--- src/rtl/strash_pkg.sv ---
`default_nettype none
// ============================================================================
// Module   : strash_pkg
// Purpose  : Shared types and helpers for the structural-hash lookup unit:
//            FSM state encoding, hash-table entry layout, hash multiplier and
//            the trivial-AND simplification function.
// Revision : 1.0 - initial release
// ============================================================================
package strash_pkg;

    // Widest literal the entry layout can hold; LIT_W of the unit must not exceed it.
    localparam int          C_LIT_W_MAX = 16;
    localparam logic [31:0] C_HASH_MULT = 32'h9E3779B1;

    typedef enum logic [2:0] {
        ST_IDLE   = 3'd0,
        ST_HASH   = 3'd1,
        ST_PROBE  = 3'd2,
        ST_INSERT = 3'd3,
        ST_RESP   = 3'd4
    } state_t;

    typedef struct packed {
        logic                   valid;
        logic [C_LIT_W_MAX-1:0] l0;
        logic [C_LIT_W_MAX-1:0] l1;
        logic [C_LIT_W_MAX-1:0] id;
    } entry_t;

    // Returns {is_trivial, lit} for a canonical pair (l0 <= l1). Order of
    // tests matters: x&x and x&~x must be caught before the constant checks.
    function automatic logic [C_LIT_W_MAX:0] strash_trivial(
        input logic [C_LIT_W_MAX-1:0] l0,
        input logic [C_LIT_W_MAX-1:0] l1
    );
        logic [C_LIT_W_MAX:0] r;
        r = '0;
        if (l0 == l1)
            r = {1'b1, l0};
        else if (l0 == (l1 ^ C_LIT_W_MAX'(1)))
            r = {1'b1, {C_LIT_W_MAX{1'b0}}};
        else if (l0 == '0)
            r = {1'b1, {C_LIT_W_MAX{1'b0}}};
        else if (l0 == C_LIT_W_MAX'(1))
            r = {1'b1, l1};
        return r;
    endfunction

endpackage
`default_nettype wire

--- src/rtl/strash_hash.sv ---
`default_nettype none
// ============================================================================
// Module   : strash_hash
// Purpose  : Combinational hash of a canonical fanin pair into a table index:
//            idx = (l0 * C_HASH_MULT ^ l1) truncated to DEPTH_LOG2 bits.
// Ports    : l0, l1  - canonical fanin literals (LIT_W)
//            idx     - home slot in the hash table (DEPTH_LOG2)
// Revision : 1.0 - initial release
// ============================================================================
module strash_hash
    import strash_pkg::*;
#(
    parameter int LIT_W      = 16,
    parameter int DEPTH_LOG2 = 6
) (
    input  logic [LIT_W-1:0]      l0,
    input  logic [LIT_W-1:0]      l1,
    output logic [DEPTH_LOG2-1:0] idx
);

    logic [31:0] w_prod;

    assign w_prod = 32'(l0) * C_HASH_MULT;
    assign idx    = DEPTH_LOG2'(w_prod ^ 32'(l1));

endmodule
`default_nettype wire

--- src/rtl/strash_lookup_unit.sv ---
`default_nettype none
// ============================================================================
// Module   : strash_lookup_unit
// Purpose  : Structural-hash engine for AIG construction. Accepts an AND
//            request (two fanin literals), returns the literal of an existing
//            equivalent node or allocates a new node ID. Linear-probing hash
//            table, one probe per cycle.
// Ports    : clk, rst (sync, active-high), clear (sync flush)
//            req_valid/req_ready, req_lit0, req_lit1   - request side
//            rsp_valid/rsp_ready, rsp_lit, rsp_hit,
//            rsp_new, rsp_full                          - response side
//            stat_hits, stat_new, stat_probes           - only with
//                                                         STRASH_STATS_EN
// Config   : define STRASH_STATS_EN to add saturating 32-bit statistics.
// Revision : 1.0 - initial release
// ============================================================================
module strash_lookup_unit
    import strash_pkg::*;
#(
    parameter int LIT_W      = 16,
    parameter int DEPTH_LOG2 = 6,
    parameter int NUM_PI     = 3
) (
    input  logic             clk,
    input  logic             rst,
    input  logic             clear,
    input  logic             req_valid,
    output logic             req_ready,
    input  logic [LIT_W-1:0] req_lit0,
    input  logic [LIT_W-1:0] req_lit1,
    output logic             rsp_valid,
    input  logic             rsp_ready,
    output logic [LIT_W-1:0] rsp_lit,
    output logic             rsp_hit,
    output logic             rsp_new,
    output logic             rsp_full
`ifdef STRASH_STATS_EN
    ,
    output logic [31:0]      stat_hits,
    output logic [31:0]      stat_new,
    output logic [31:0]      stat_probes
`endif
);

    localparam int                c_entries    = 1 << DEPTH_LOG2;
    localparam logic [DEPTH_LOG2:0] c_probe_last = (DEPTH_LOG2+1)'(c_entries - 1);
    localparam logic [LIT_W-1:0]  c_max_id     = LIT_W'((1 << (LIT_W-1)) - 1);
    localparam logic [LIT_W-1:0]  c_first_id   = LIT_W'(NUM_PI + 1);

    state_t                r_state;
    logic [LIT_W-1:0]      r_l0;
    logic [LIT_W-1:0]      r_l1;
    logic [LIT_W-1:0]      r_next_id;
    logic [DEPTH_LOG2-1:0] r_idx;
    logic [DEPTH_LOG2:0]   r_probes;
    logic [c_entries-1:0]  r_valid;
    entry_t                r_table [c_entries];

    logic                  r_rsp_valid;
    logic [LIT_W-1:0]      r_rsp_lit;
    logic                  r_rsp_hit;
    logic                  r_rsp_new;
    logic                  r_rsp_full;

    logic [LIT_W-1:0]       w_a;
    logic [LIT_W-1:0]       w_b;
    logic [C_LIT_W_MAX:0]   w_triv;
    logic [DEPTH_LOG2-1:0]  w_hash_idx;
    entry_t                 w_entry;
    logic                   w_slot_valid;
    logic                   w_key_match;
    logic                   w_id_ok;
    logic                   w_do_write;

    // Canonical order makes (a,b) and (b,a) share one table entry.
    assign w_a    = (req_lit0 < req_lit1) ? req_lit0 : req_lit1;
    assign w_b    = (req_lit0 < req_lit1) ? req_lit1 : req_lit0;
    assign w_triv = strash_trivial(C_LIT_W_MAX'(w_a), C_LIT_W_MAX'(w_b));

    strash_hash #(
        .LIT_W      (LIT_W),
        .DEPTH_LOG2 (DEPTH_LOG2)
    ) u_hash (
        .l0  (r_l0),
        .l1  (r_l1),
        .idx (w_hash_idx)
    );

    // Slot validity lives in r_valid so that clear can flush it in one cycle;
    // the entry payload itself is never reset.
    assign w_entry      = r_table[r_idx];
    assign w_slot_valid = r_valid[r_idx] && w_entry.valid;
    assign w_key_match  = (w_entry.l0 == C_LIT_W_MAX'(r_l0)) &&
                          (w_entry.l1 == C_LIT_W_MAX'(r_l1));
    assign w_id_ok      = (r_next_id <= c_max_id);
    assign w_do_write   = (r_state == ST_INSERT) && w_id_ok && !rst && !clear;

    assign req_ready = (r_state == ST_IDLE);
    assign rsp_valid = r_rsp_valid;
    assign rsp_lit   = r_rsp_lit;
    assign rsp_hit   = r_rsp_hit;
    assign rsp_new   = r_rsp_new;
    assign rsp_full  = r_rsp_full;

    always_ff @(posedge clk) begin
        if (w_do_write)
            r_table[r_idx] <= '{valid: 1'b1,
                                l0:    C_LIT_W_MAX'(r_l0),
                                l1:    C_LIT_W_MAX'(r_l1),
                                id:    C_LIT_W_MAX'(r_next_id)};
    end

    always_ff @(posedge clk) begin
        if (rst || clear) begin
            r_state     <= ST_IDLE;
            r_valid     <= '0;
            r_next_id   <= c_first_id;
            r_l0        <= '0;
            r_l1        <= '0;
            r_idx       <= '0;
            r_probes    <= '0;
            r_rsp_valid <= 1'b0;
            r_rsp_lit   <= '0;
            r_rsp_hit   <= 1'b0;
            r_rsp_new   <= 1'b0;
            r_rsp_full  <= 1'b0;
        end else begin
            case (r_state)
                ST_IDLE: begin
                    if (req_valid) begin
                        r_l0 <= w_a;
                        r_l1 <= w_b;
                        if (w_triv[C_LIT_W_MAX]) begin
                            r_state     <= ST_RESP;
                            r_rsp_valid <= 1'b1;
                            r_rsp_lit   <= w_triv[LIT_W-1:0];
                        end else begin
                            r_state <= ST_HASH;
                        end
                    end
                end
                ST_HASH: begin
                    r_idx    <= w_hash_idx;
                    r_probes <= '0;
                    r_state  <= ST_PROBE;
                end
                ST_PROBE: begin
                    if (w_slot_valid && w_key_match) begin
                        r_state     <= ST_RESP;
                        r_rsp_valid <= 1'b1;
                        r_rsp_lit   <= LIT_W'({w_entry.id, 1'b0});
                        r_rsp_hit   <= 1'b1;
                    end else if (!w_slot_valid) begin
                        r_state <= ST_INSERT;
                    end else if (r_probes == c_probe_last) begin
                        // Every slot visited and occupied by other keys.
                        r_state     <= ST_RESP;
                        r_rsp_valid <= 1'b1;
                        r_rsp_lit   <= '0;
                        r_rsp_full  <= 1'b1;
                    end else begin
                        r_idx    <= r_idx + 1'b1;
                        r_probes <= r_probes + 1'b1;
                    end
                end
                ST_INSERT: begin
                    r_state     <= ST_RESP;
                    r_rsp_valid <= 1'b1;
                    if (w_id_ok) begin
                        r_valid[r_idx] <= 1'b1;
                        r_rsp_lit      <= LIT_W'({r_next_id, 1'b0});
                        r_rsp_new      <= 1'b1;
                        r_next_id      <= r_next_id + 1'b1;
                    end else begin
                        r_rsp_lit  <= '0;
                        r_rsp_full <= 1'b1;
                    end
                end
                ST_RESP: begin
                    if (rsp_ready) begin
                        r_state     <= ST_IDLE;
                        r_rsp_valid <= 1'b0;
                        r_rsp_lit   <= '0;
                        r_rsp_hit   <= 1'b0;
                        r_rsp_new   <= 1'b0;
                        r_rsp_full  <= 1'b0;
                    end
                end
                default: r_state <= ST_IDLE;
            endcase
        end
    end

`ifdef STRASH_STATS_EN
    logic [31:0] r_stat_hits;
    logic [31:0] r_stat_new;
    logic [31:0] r_stat_probes;

    always_ff @(posedge clk) begin
        if (rst || clear) begin
            r_stat_hits   <= '0;
            r_stat_new    <= '0;
            r_stat_probes <= '0;
        end else begin
            if (r_rsp_valid && rsp_ready && r_rsp_hit && (r_stat_hits != '1))
                r_stat_hits <= r_stat_hits + 1'b1;
            if (r_rsp_valid && rsp_ready && r_rsp_new && (r_stat_new != '1))
                r_stat_new <= r_stat_new + 1'b1;
            if ((r_state == ST_PROBE) && (r_stat_probes != '1))
                r_stat_probes <= r_stat_probes + 1'b1;
        end
    end

    assign stat_hits   = r_stat_hits;
    assign stat_new    = r_stat_new;
    assign stat_probes = r_stat_probes;
`endif

endmodule
`default_nettype wire

--- config.mk ---
export PLATFORM = asap7
export DESIGN_NAME = strash_lookup_unit
export DESIGN_NICKNAME = d
export VERILOG_FILES = /design/src/rtl/strash_pkg.sv /design/src/rtl/strash_hash.sv /design/src/rtl/strash_lookup_unit.sv
export SDC_FILE = /design/constraint.sdc
export NUM_CORES = 2
export LEC_CHECK = 0
export BUFFER_PORTS_ARGS = -buffer_cell BUFx2_ASAP7_75t_R
export CORE_ASPECT_RATIO = 0.9
export CORE_UTILIZATION = 60
export CORNER = WC
export CTS_BUF_LIST = BUFx4_ASAP7_75t_R
export DETAILED_ROUTE_END_ITERATION = 10
export MAX_ROUTING_LAYER = M5
export PLACE_DENSITY_LB_ADDON = 0.08
export SETUP_SLACK_MARGIN = 10.0
export SYNTH_ARGS = -nofsm -noshare
export SYNTH_HDL_FRONTEND = slang
export SYNTH_SLANG_ARGS = --single-unit
--- constraint.sdc ---
# times in ps, capacitances in fF
create_clock -name clk -period 930 [get_ports clk]
set_input_delay 139.5 -clock clk [delete_from_list [all_inputs] [get_ports clk]]
set_output_delay 139.5 -clock clk [all_outputs]
set_load 5 [all_outputs]
--- asap7_excerpts/config.mk ---
# Some lines of asap7/config.mk
# The design's config.mk overrides what is set with ?=.
export DONT_USE_CELLS          = *x1p*_ASAP7* *xp*_ASAP7*
export DONT_USE_CELLS          += SDF* ICG*
export IO_PLACER_H             ?= M4
export IO_PLACER_V             ?= M5
export PLACE_DENSITY ?= 0.60
export MIN_ROUTING_LAYER       ?= M2
export MIN_CLK_ROUTING_LAYER   ?= M4
export MAX_ROUTING_LAYER       ?= M7
--- asap7_excerpts/tech.lef ---
# Some lines of asap7/lef/asap7_tech_1x_201209.lef
LAYER M1
  TYPE ROUTING ;
  DIRECTION VERTICAL ;
  PITCH 0.036 ;
  WIDTH 0.018 ;
END M1
LAYER M2
  TYPE ROUTING ;
  DIRECTION HORIZONTAL ;
  WIDTH 0.018 ;
  PITCH 0.045 0.036 ;
END M2
LAYER M3
  TYPE ROUTING ;
  DIRECTION VERTICAL ;
  PITCH 0.036 ;
  WIDTH 0.018 ;
END M3
LAYER M4
  TYPE ROUTING ;
  DIRECTION HORIZONTAL ;
  PITCH 0.048 ;
  WIDTH 0.024 ;
END M4
LAYER M5
  TYPE ROUTING ;
  DIRECTION VERTICAL ;
  PITCH 0.048 ;
  WIDTH 0.024 ;
END M5
LAYER M6
  TYPE ROUTING ;
  DIRECTION HORIZONTAL ;
  PITCH 0.064 ;
  WIDTH 0.032 ;
END M6
LAYER M7
  TYPE ROUTING ;
  DIRECTION VERTICAL ;
  PITCH 0.064 ;
  WIDTH 0.032 ;
  TYPE ROUTING ;
  DIRECTION VERTICAL ;
END M7
# Some lines of asap7/lef/asap7sc7p5t_28_R_1x_220121a.lef
SITE asap7sc7p5t
  CLASS CORE ;
  SIZE 0.054 BY 0.270 ;
END asap7sc7p5t
--- asap7_excerpts/setRC.tcl ---
# Some lines of asap7/setRC.tcl
# kohm/um and fF/um, for estimates until the routed wires are extracted.
set_layer_rc -layer M2 -resistance 4.62311E-02 -capacitance 1.84542E-01
set_layer_rc -layer M3 -resistance 3.63251E-02 -capacitance 1.53955E-01
set_layer_rc -layer M4 -resistance 2.03083E-02 -capacitance 1.89434E-01
set_layer_rc -layer M5 -resistance 1.93005E-02 -capacitance 1.71593E-01
set_layer_rc -layer M6 -resistance 1.18619E-02 -capacitance 1.76146E-01
set_layer_rc -layer M7 -resistance 1.25311E-02 -capacitance 1.47030E-01
set_wire_rc -signal -resistance 3.23151E-02 -capacitance 1.73323E-01
set_wire_rc -clock -resistance 5.13971E-02 -capacitance 1.44549E-01
--- asap7_excerpts/cells.lib ---
/* Excerpt of the cell library that the flow read, with its values unchanged. Cells: for some kinds
   of gate, the type with the most total area after synthesis. Some cells of the worst setup path
   after synthesis are included. Some of that path's arcs have their delay table, with only the
   index points near the path's slews and loads. Where several tables fit an arc's edges, the
   slowest sets its delay; tables that set no delay on this path are left out. All files have the
   units and conditions of the first. Other cells, attributes and tables are omitted. */
/* asap7/lib/NLDM/asap7sc7p5t_AO_RVT_SS_nldm_211120.lib.gz */
library (asap7sc7p5t_AO_RVT_SS_nldm_211120) {
  delay_model : table_lookup;
  capacitive_load_unit (1,ff);
  leakage_power_unit : "1pW";
  time_unit : "1ps";
  voltage_unit : "1V";
  input_threshold_pct_fall : 50;
  input_threshold_pct_rise : 50;
  nom_temperature : 100;
  nom_voltage : 0.63;
  output_threshold_pct_fall : 50;
  output_threshold_pct_rise : 50;
  slew_lower_threshold_pct_fall : 10;
  slew_lower_threshold_pct_rise : 10;
  slew_upper_threshold_pct_fall : 90;
  slew_upper_threshold_pct_rise : 90;
  operating_conditions (PVT_0P63V_100C) {
    process : 1;
    temperature : 100;
    voltage : 0.63;
  }
  lu_table_template (delay_template_7x7_x1) {
    variable_1 : input_net_transition;
    variable_2 : total_output_net_capacitance;
  }
  cell (AO33x2_ASAP7_75t_R) {
    area : 0.1458;
    pin (Y) {
      direction : output;
      function : "(A1 * A2 * A3) + (B1 * B2 * B3)";
      timing () {
        related_pin : "A3";
        timing_sense : positive_unate;
        timing_type : combinational;
        when : "(A1 * A2 * B1 * B2 * !B3)";
        cell_fall (delay_template_7x7_x1) {
          index_1 ("20, 40");
          index_2 ("1.44, 2.88, 5.76");
          values ( \
            "67.1486, 73.7626, 84.0869", \
            "72.1296, 78.7347, 89.0597" \
          );
        }
      }
    }
    pin (A1) {
      direction : input;
      capacitance : 0.457158;
    }
    pin (A2) {
      direction : input;
      capacitance : 0.395074;
    }
    pin (A3) {
      direction : input;
      capacitance : 0.428775;
    }
    pin (B1) {
      direction : input;
      capacitance : 0.49015;
    }
    pin (B2) {
      direction : input;
      capacitance : 0.432394;
    }
    pin (B3) {
      direction : input;
      capacitance : 0.453133;
    }
  }
  cell (AOI21x1_ASAP7_75t_R) {
    area : 0.11664;
    leakage_power () {
      value : 1808.77;
    }
    pin (Y) {
      direction : output;
      function : "(!A1 * !B) + (!A2 * !B)";
    }
    pin (A1) {
      direction : input;
      capacitance : 1.02945;
    }
    pin (A2) {
      direction : input;
      capacitance : 0.885352;
    }
    pin (B) {
      direction : input;
      capacitance : 1.06635;
    }
  }
}
/* asap7/lib/NLDM/asap7sc7p5t_INVBUF_RVT_SS_nldm_220122.lib.gz */
library (asap7sc7p5t_INVBUF_RVT_SS_nldm_211120) {
  lu_table_template (delay_template_7x7_x1) {
    variable_1 : input_net_transition;
    variable_2 : total_output_net_capacitance;
  }
  cell (INVx1_ASAP7_75t_R) {
    area : 0.04374;
    pin (Y) {
      direction : output;
      function : "!A";
      timing () {
        related_pin : "A";
        timing_sense : negative_unate;
        timing_type : combinational;
        cell_rise (delay_template_7x7_x1) {
          index_1 ("20, 40");
          index_2 ("0.72, 1.44, 2.88");
          values ( \
            "15.21, 20.0288, 29.3156", \
            "20.1677, 26.8262, 36.9058" \
          );
        }
      }
    }
    pin (A) {
      direction : input;
      capacitance : 0.578766;
    }
  }
}
/* asap7/lib/NLDM/asap7sc7p5t_OA_RVT_SS_nldm_211120.lib.gz */
library (asap7sc7p5t_OA_RVT_SS_nldm_211120) {
  lu_table_template (delay_template_7x7_x1) {
    variable_1 : input_net_transition;
    variable_2 : total_output_net_capacitance;
  }
  cell (OA33x2_ASAP7_75t_R) {
    area : 0.1458;
    pin (Y) {
      direction : output;
      function : "(A1 * B1) + (A1 * B2) + (A1 * B3) + (A2 * B1) + (A2 * B2) + (A2 * B3) + (A3 * B1) + (A3 * B2) + (A3 * B3)";
      timing () {
        related_pin : "A2";
        timing_sense : positive_unate;
        timing_type : combinational;
        when : "(!A1 * !A3 * B1 * B2 * !B3)";
        cell_fall (delay_template_7x7_x1) {
          index_1 ("20, 40");
          index_2 ("1.44, 2.88");
          values ( \
            "64.801, 71.7869", \
            "69.2902, 76.2598" \
          );
        }
      }
    }
    pin (A1) {
      direction : input;
      capacitance : 0.47547;
    }
    pin (A2) {
      direction : input;
      capacitance : 0.447283;
    }
    pin (A3) {
      direction : input;
      capacitance : 0.509;
    }
    pin (B1) {
      direction : input;
      capacitance : 0.507334;
    }
    pin (B2) {
      direction : input;
      capacitance : 0.487607;
    }
    pin (B3) {
      direction : input;
      capacitance : 0.543279;
    }
  }
}
/* asap7/lib/NLDM/asap7sc7p5t_SEQ_RVT_SS_nldm_220123.lib */
library (asap7sc7p5t_SEQ_RVT_SS_nldm_220123) {
  cell (DFFHQNx1_ASAP7_75t_R) {
    area : 0.2916;
    leakage_power () {
      value : 3148.24;
    }
    pin (QN) {
      direction : output;
      function : "IQN";
    }
    pin (CLK) {
      direction : input;
      capacitance : 0.446638;
    }
    pin (D) {
      direction : input;
      capacitance : 0.524726;
    }
    ff (IQN,IQNN) {
      clocked_on : "CLK";
      next_state : "!D";
    }
  }
}
/* asap7/lib/NLDM/asap7sc7p5t_SIMPLE_RVT_SS_nldm_211120.lib.gz */
library (asap7sc7p5t_SIMPLE_RVT_SS_nldm_211120) {
  lu_table_template (delay_template_7x7_x1) {
    variable_1 : input_net_transition;
    variable_2 : total_output_net_capacitance;
  }
  cell (AND2x2_ASAP7_75t_R) {
    area : 0.08748;
    leakage_power () {
      value : 2258.46;
    }
    pin (Y) {
      direction : output;
      function : "(A * B)";
    }
    pin (A) {
      direction : input;
      capacitance : 0.447496;
    }
    pin (B) {
      direction : input;
      capacitance : 0.490388;
    }
  }
  cell (NAND2x1_ASAP7_75t_R) {
    area : 0.08748;
    leakage_power () {
      value : 1019.9;
    }
    pin (Y) {
      direction : output;
      function : "(!A) + (!B)";
    }
    pin (A) {
      direction : input;
      capacitance : 0.924899;
    }
    pin (B) {
      direction : input;
      capacitance : 0.924444;
    }
  }
  cell (NOR3x1_ASAP7_75t_R) {
    area : 0.16038;
    pin (Y) {
      direction : output;
      function : "(!A * !B * !C)";
      timing () {
        related_pin : "C";
        timing_sense : negative_unate;
        timing_type : combinational;
        cell_fall (delay_template_7x7_x1) {
          index_1 ("40, 80");
          index_2 ("0.72, 1.44");
          values ( \
            "28.5744, 32.5892", \
            "39.6988, 45.216" \
          );
        }
      }
    }
    pin (A) {
      direction : input;
      capacitance : 1.23665;
    }
    pin (B) {
      direction : input;
      capacitance : 1.19875;
    }
    pin (C) {
      direction : input;
      capacitance : 1.15363;
    }
  }
}
Cells and area after synthesis, for the excerpt's cell types
{"lib_cell": "DFFHQNx1", "count": 3162, "total_area_um2": 922.039}
{"lib_cell": "AOI21x1", "count": 2285, "total_area_um2": 266.522}
{"lib_cell": "AND2x2", "count": 1834, "total_area_um2": 160.438}
{"lib_cell": "NAND2x1", "count": 1459, "total_area_um2": 127.633}
{"lib_cell": "INVx1", "count": 742, "total_area_um2": 32.455}
{"lib_cell": "OA33x2", "count": 29, "total_area_um2": 4.228}
{"lib_cell": "AO33x2", "count": 14, "total_area_um2": 2.041}
{"lib_cell": "NOR3x1", "count": 7, "total_area_um2": 1.123}
{"lib_cell": "types not in the excerpt (38)", "count": 7395, "total_area_um2": 698.353}
{"lib_cell": "all cells", "count": 16927, "total_area_um2": 2214.833}

Worst setup path after synthesis, arc by arc
OpenSTA, ideal clock, no wires.
{"block": "synth_path_start", "kind": "reg-to-reg", "launch_clk_at_ps": 0.0}
{"lib_cell": "DFFHQNx1", "arc": "CLK -> QN", "edges": "rise -> fall", "input_slew_ps": 0.0, "fanout": 2, "load_cap_fF": 1.17, "arc_delay_ps": 72.3, "t_out_ps": 72.3}
{"lib_cell": "INVx1", "arc": "A -> Y", "edges": "fall -> rise", "input_slew_ps": 36.5, "fanout": 4, "load_cap_fF": 2.01, "arc_delay_ps": 29.6, "t_out_ps": 101.8}
{"lib_cell": "BUFx2", "arc": "A -> Y", "edges": "rise -> rise", "input_slew_ps": 37.5, "fanout": 10, "load_cap_fF": 5.20, "arc_delay_ps": 48.9, "t_out_ps": 150.8}
{"lib_cell": "NAND2x1", "arc": "B -> Y", "edges": "rise -> fall", "input_slew_ps": 42.7, "fanout": 4, "load_cap_fF": 2.31, "arc_delay_ps": 28.0, "t_out_ps": 178.8}
{"lib_cell": "BUFx2", "arc": "A -> Y", "edges": "fall -> fall", "input_slew_ps": 32.6, "fanout": 10, "load_cap_fF": 7.51, "arc_delay_ps": 54.3, "t_out_ps": 233.1}
{"lib_cell": "BUFx2", "arc": "A -> Y", "edges": "fall -> fall", "input_slew_ps": 44.0, "fanout": 10, "load_cap_fF": 6.99, "arc_delay_ps": 56.8, "t_out_ps": 289.9}
{"lib_cell": "OAI22x1", "arc": "A1 -> Y", "edges": "fall -> rise", "input_slew_ps": 41.8, "fanout": 1, "load_cap_fF": 1.11, "arc_delay_ps": 26.3, "t_out_ps": 316.2}
{"lib_cell": "NOR3x1", "arc": "C -> Y", "edges": "rise -> fall", "input_slew_ps": 40.2, "fanout": 1, "load_cap_fF": 0.45, "arc_delay_ps": 27.1, "t_out_ps": 343.3}
{"lib_cell": "OA33x2", "arc": "A2 -> Y", "edges": "fall -> fall", "input_slew_ps": 24.7, "fanout": 2, "load_cap_fF": 1.35, "arc_delay_ps": 65.4, "t_out_ps": 408.7}
{"lib_cell": "AO33x2", "arc": "A3 -> Y", "edges": "fall -> fall", "input_slew_ps": 26.6, "fanout": 1, "load_cap_fF": 0.55, "arc_delay_ps": 64.7, "t_out_ps": 473.4}
{"lib_cell": "OR3x1", "arc": "A -> Y", "edges": "fall -> fall", "input_slew_ps": 20.2, "fanout": 1, "load_cap_fF": 0.55, "arc_delay_ps": 42.0, "t_out_ps": 515.4}
{"lib_cell": "OR4x1", "arc": "A -> Y", "edges": "fall -> fall", "input_slew_ps": 17.2, "fanout": 2, "load_cap_fF": 1.71, "arc_delay_ps": 60.1, "t_out_ps": 575.5}
{"lib_cell": "OR3x1", "arc": "B -> Y", "edges": "fall -> fall", "input_slew_ps": 32.7, "fanout": 3, "load_cap_fF": 2.16, "arc_delay_ps": 58.4, "t_out_ps": 633.9}
{"lib_cell": "OR3x1", "arc": "B -> Y", "edges": "fall -> fall", "input_slew_ps": 33.0, "fanout": 1, "load_cap_fF": 1.12, "arc_delay_ps": 51.5, "t_out_ps": 685.4}
{"lib_cell": "BUFx6f", "arc": "A -> Y", "edges": "fall -> fall", "input_slew_ps": 23.0, "fanout": 8, "load_cap_fF": 8.10, "arc_delay_ps": 35.5, "t_out_ps": 721.0}
{"lib_cell": "BUFx6f", "arc": "A -> Y", "edges": "fall -> fall", "input_slew_ps": 20.9, "fanout": 10, "load_cap_fF": 9.68, "arc_delay_ps": 36.4, "t_out_ps": 757.3}
{"lib_cell": "OAI21x1", "arc": "A1 -> Y", "edges": "fall -> rise", "input_slew_ps": 23.5, "fanout": 1, "load_cap_fF": 0.38, "arc_delay_ps": 18.2, "t_out_ps": 775.5}
{"lib_cell": "AO32x1", "arc": "A2 -> Y", "edges": "rise -> rise", "input_slew_ps": 20.8, "fanout": 1, "load_cap_fF": 0.59, "arc_delay_ps": 35.7, "t_out_ps": 811.2}
{"lib_cell": "BUFx3", "arc": "A -> Y", "edges": "rise -> rise", "input_slew_ps": 21.7, "fanout": 1, "load_cap_fF": 0.52, "arc_delay_ps": 25.3, "t_out_ps": 836.5}
{"block": "synth_path_end", "t_arrival_ps": 836.5, "required_time_ps": 902.7, "path_slack_ps": 66.1}

==> results.ini <==
[outcome]
status=finished, violations left
violations=max-slew violations, negative setup slack

[worst_setup_path]
required_ps=1165
timing.critical_path.cells=BUFx6f, BUFx12f, BUFx12f, BUFx12f, OR2x2, OA211x2, AOI211x1, OR4x1, AO32x1, BUFx3, AOI21x1, OR3x1, OR4x1, OR3x2, OR3x2, BUFx6f, OAI21x1, AO32x1
crit_path_buffers_inverters=6
worstSetupStartpointType=flop
critical_path.top_delay_family=simple AND/OR/NAND/NOR gates
cp_slowest_cell=DFFHQNx3_ASAP7_75t_R
end_kind=flop
critPathMostFrequentCell=BUFx12f_ASAP7_75t_R
largest_stage_delay_on_the_critical_path_ps=131
worst-path-max-fanout=21
data_arrival_time_of_the_critical_path_ps=1248
path_class=flop to flop

[floorplan]
starting_utilization_of_the_core_area_pct=60.2
die_h_um=59.6
core_area_sq_mm=0.00368
die_w_um=66.0
floorplan.die_area_sq_mm=0.00394
standard_cell_rows=213
pin_count=58

[power]
vdd_drop_max_v=0.00103
power_density_mw_per_mm2=2690
cellLeakagePower_nw=34200
total_power_mw=6.22

[sta]
setup_total_negative_slack_ps=-2883
maximum_frequency_from_static_timing_analysis_mhz=988
slew-limit-headroom_pct=-8.71
finalWorstPathRequiredPeriod_ps=1013
slew_at_the_pin_closest_to_its_max_slew_limit_ps=348
finClkSkew_ps=24.6
grt_setup_unrepaired=true
final_max_slew_viol_count=97
final_min_period_over_clock_period_pct=109
final_hold_viol_count=0
finalSetupViolations=41
timing.final.ws_setup_ps=-82.6
final.hold.worst_slack_ps=33.8

[global_routing]
globalRouteTotalUtil_pct=26.4
vias_in_the_first_global_route=145000
grt_max_degree=100
overflow=0
grt_first_pass_wirelength_um=96900

[synthesis]
synthTopCellsByCount=3162 x DFFHQNx1_ASAP7_75t_R, 2285 x AOI21x1_ASAP7_75t_R, 1834 x AND2x2_ASAP7_75t_R
synthTopCellsByArea=DFFHQNx1_ASAP7_75t_R 42%, AOI21x1_ASAP7_75t_R 12%, AND2x2_ASAP7_75t_R 7.2%, NAND2x1_ASAP7_75t_R 5.8%, BUFx2_ASAP7_75t_R 5.6%
syn_area_per_cell_sq_um=0.131
synth_async_sr_flop_share_pct=0
synth.yosys.seq_area_share_pct=41.6
synthesis.area_sq_mm=0.00221
synthesis.nets=17000
synth_ff_type=DFFHQNx1_ASAP7_75t_R
post-synth-top-area-cell=DFFHQNx1_ASAP7_75t_R
number_of_different_library_cells_in_the_post_synthesis_netlist=46
synth-warning-count=1
synthCells=16900
synth.most_common_cell=DFFHQNx1_ASAP7_75t_R
synth-seq-cells=3162
synthDominantCellAreaShare_pct=41.6

[placement]
buffers_added_on_ports=57
dp.cells=16800
dp.final_hpwl_um=43700
place.gp.congestion=0.706

[finish]
combined_area_of_the_multi_input_logic_cells_sq_mm=0.00112
ant_diodes=0
filler_cell_count=18700
area_growth_pct=4.37
layout.area.seq_sq_um=923
finish.cell_count_without_fillers=17900
finalCoreUtilization_pct=62.8
drive_gt1_share_pct=36.0
nets=16900

[clock_tree]
cts_max_path_buffers=4
worstSkewPairLatency_ps=270
clock_tree.root_cell=BUFx4_ASAP7_75t_R
tritoncts.num_buffers=565
ctsHtreeMaxLevel=6
cts_tree=done
clkTransAtPathRegs_ps=27
clock-sinks=3162

[route]
detailedRoute.firstIterationViolations=4227
drc_violations_left=0
antenna_nets_post_route=0
routed_wl_um=69600
detail_route.vias_per_cell=9.50
routed-via-count=170000
avgRoutedWirePerCell_um=3.89
detailedRoute.firstPassIterationCount=6

[run]
maxCapViolCount=0

[hold_path]
worst_hold_path_type=input pin to flop

-- cell type report --
cell class	count	area share, %
Tap cell	641	0.809
Sequential cell	3162	39.9
Multi-Input combinational cell	11200	48.6
Clock buffer	820	3.62
Clock inverter	121	0.318
Timing Repair Buffer	1207	5.29
Inverter	743	1.43
-- state kept, by name (all words and copies together) (netlist names), named ones only --
name / cells
r_state: 3
r_valid: 64
r_table: 3008
rsp_hit: 1
r_probes: 7
r_idx: 6
rsp_valid: 1
r_next_id: 16
rsp_full: 1
r_l0: 16
rsp_new: 1
r_l1: 16
rsp_lit: 16
-- power by group --
part | internal [mW] | switching (mW)
clock network | 1.25 | 1.19
registers | 3.19 | 0.0255
logic | 0.230 | 0.300
-- cell families after synthesis --
group | count (synthesis) | synth area share [%]
XOR/XNOR | 37 | 0.269
buffers and inverters | 2580 | 7.71
AO/OA/AOI/OAI | 5897 | 29.5
adder cells (fa/ha/maj) | 3 | 0.0178
flip-flops | 3162 | 41.6
AND/OR/NAND/NOR | 5248 | 20.9
-- repair_timing --
| action | 4_1_cts | 5_1_grt |
|---|---|---|
| hold buffers | 119 | 5 |
| gates resized for setup | 68 | 106 |
| setup endpoints to repair | 41 | 41 |
| cloned | 1 | 9 |
| setup buffers | 13 | 32 |
| pin swaps | 4 | 24 |
| endpoints found under the hold margin | 57 | 5 |
-- placed cells by master (no fill, tap or decap), types with 185 or more instances in the layout --
master,count
DFFHQNx1_ASAP7_75t_R,3115
AOI21x1_ASAP7_75t_R,2285
AND2x2_ASAP7_75t_R,1831
NAND2x1_ASAP7_75t_R,1457
AND3x1_ASAP7_75t_R,1392
AO21x1_ASAP7_75t_R,1281
OA21x2_ASAP7_75t_R,924
OA211x2_ASAP7_75t_R,852
BUFx4_ASAP7_75t_R,824
INVx1_ASAP7_75t_R,727
BUFx2_ASAP7_75t_R,611
BUFx6f_ASAP7_75t_R,233
OR3x1_ASAP7_75t_R,189
OR2x2_ASAP7_75t_R,185
-- worst paths after layout --
check	startpoint	endpoint	slack [ps]	cells after the start
max	flop	rsp_lit[14]	-83	18
min reg2reg	r_table[4][16]	r_table[4][16]	76	1
min	req_lit0[6]	rsp_lit[6]	34	5
max reg2reg	flop	rsp_lit[14]	-83	18
-- metrics by stage --
step	instance area, sq um	setup WS (ps)
after global routing	2310	-78.8
after floorplan	2210	66.1
after CTS	2300	-59.3
after detailed placement	2200	-75.7
final	2310	-82.6
after global placement	2200	-74.7
-- per-layer routing --
| layer | GRT usage [%] | wire length, um |
|---|---|---|
| M7 | - | 0 |
| M6 | - | 0 |
| M3 | 41.0 | 33000 |
| M4 | 6.51 | 12000 |
| M2 | 48.9 | 23200 |
| M5 | 2.74 | 1450 |
-- tightest hold or removal path: cells and delay by family --
| kind | cells | cell delay, ps |
|---|---|---|
| AO/OA/AOI/OAI | 2 | 81 |
| buffers and inverters | 3 | 95 |
Power figures use the tool's default switching activity.
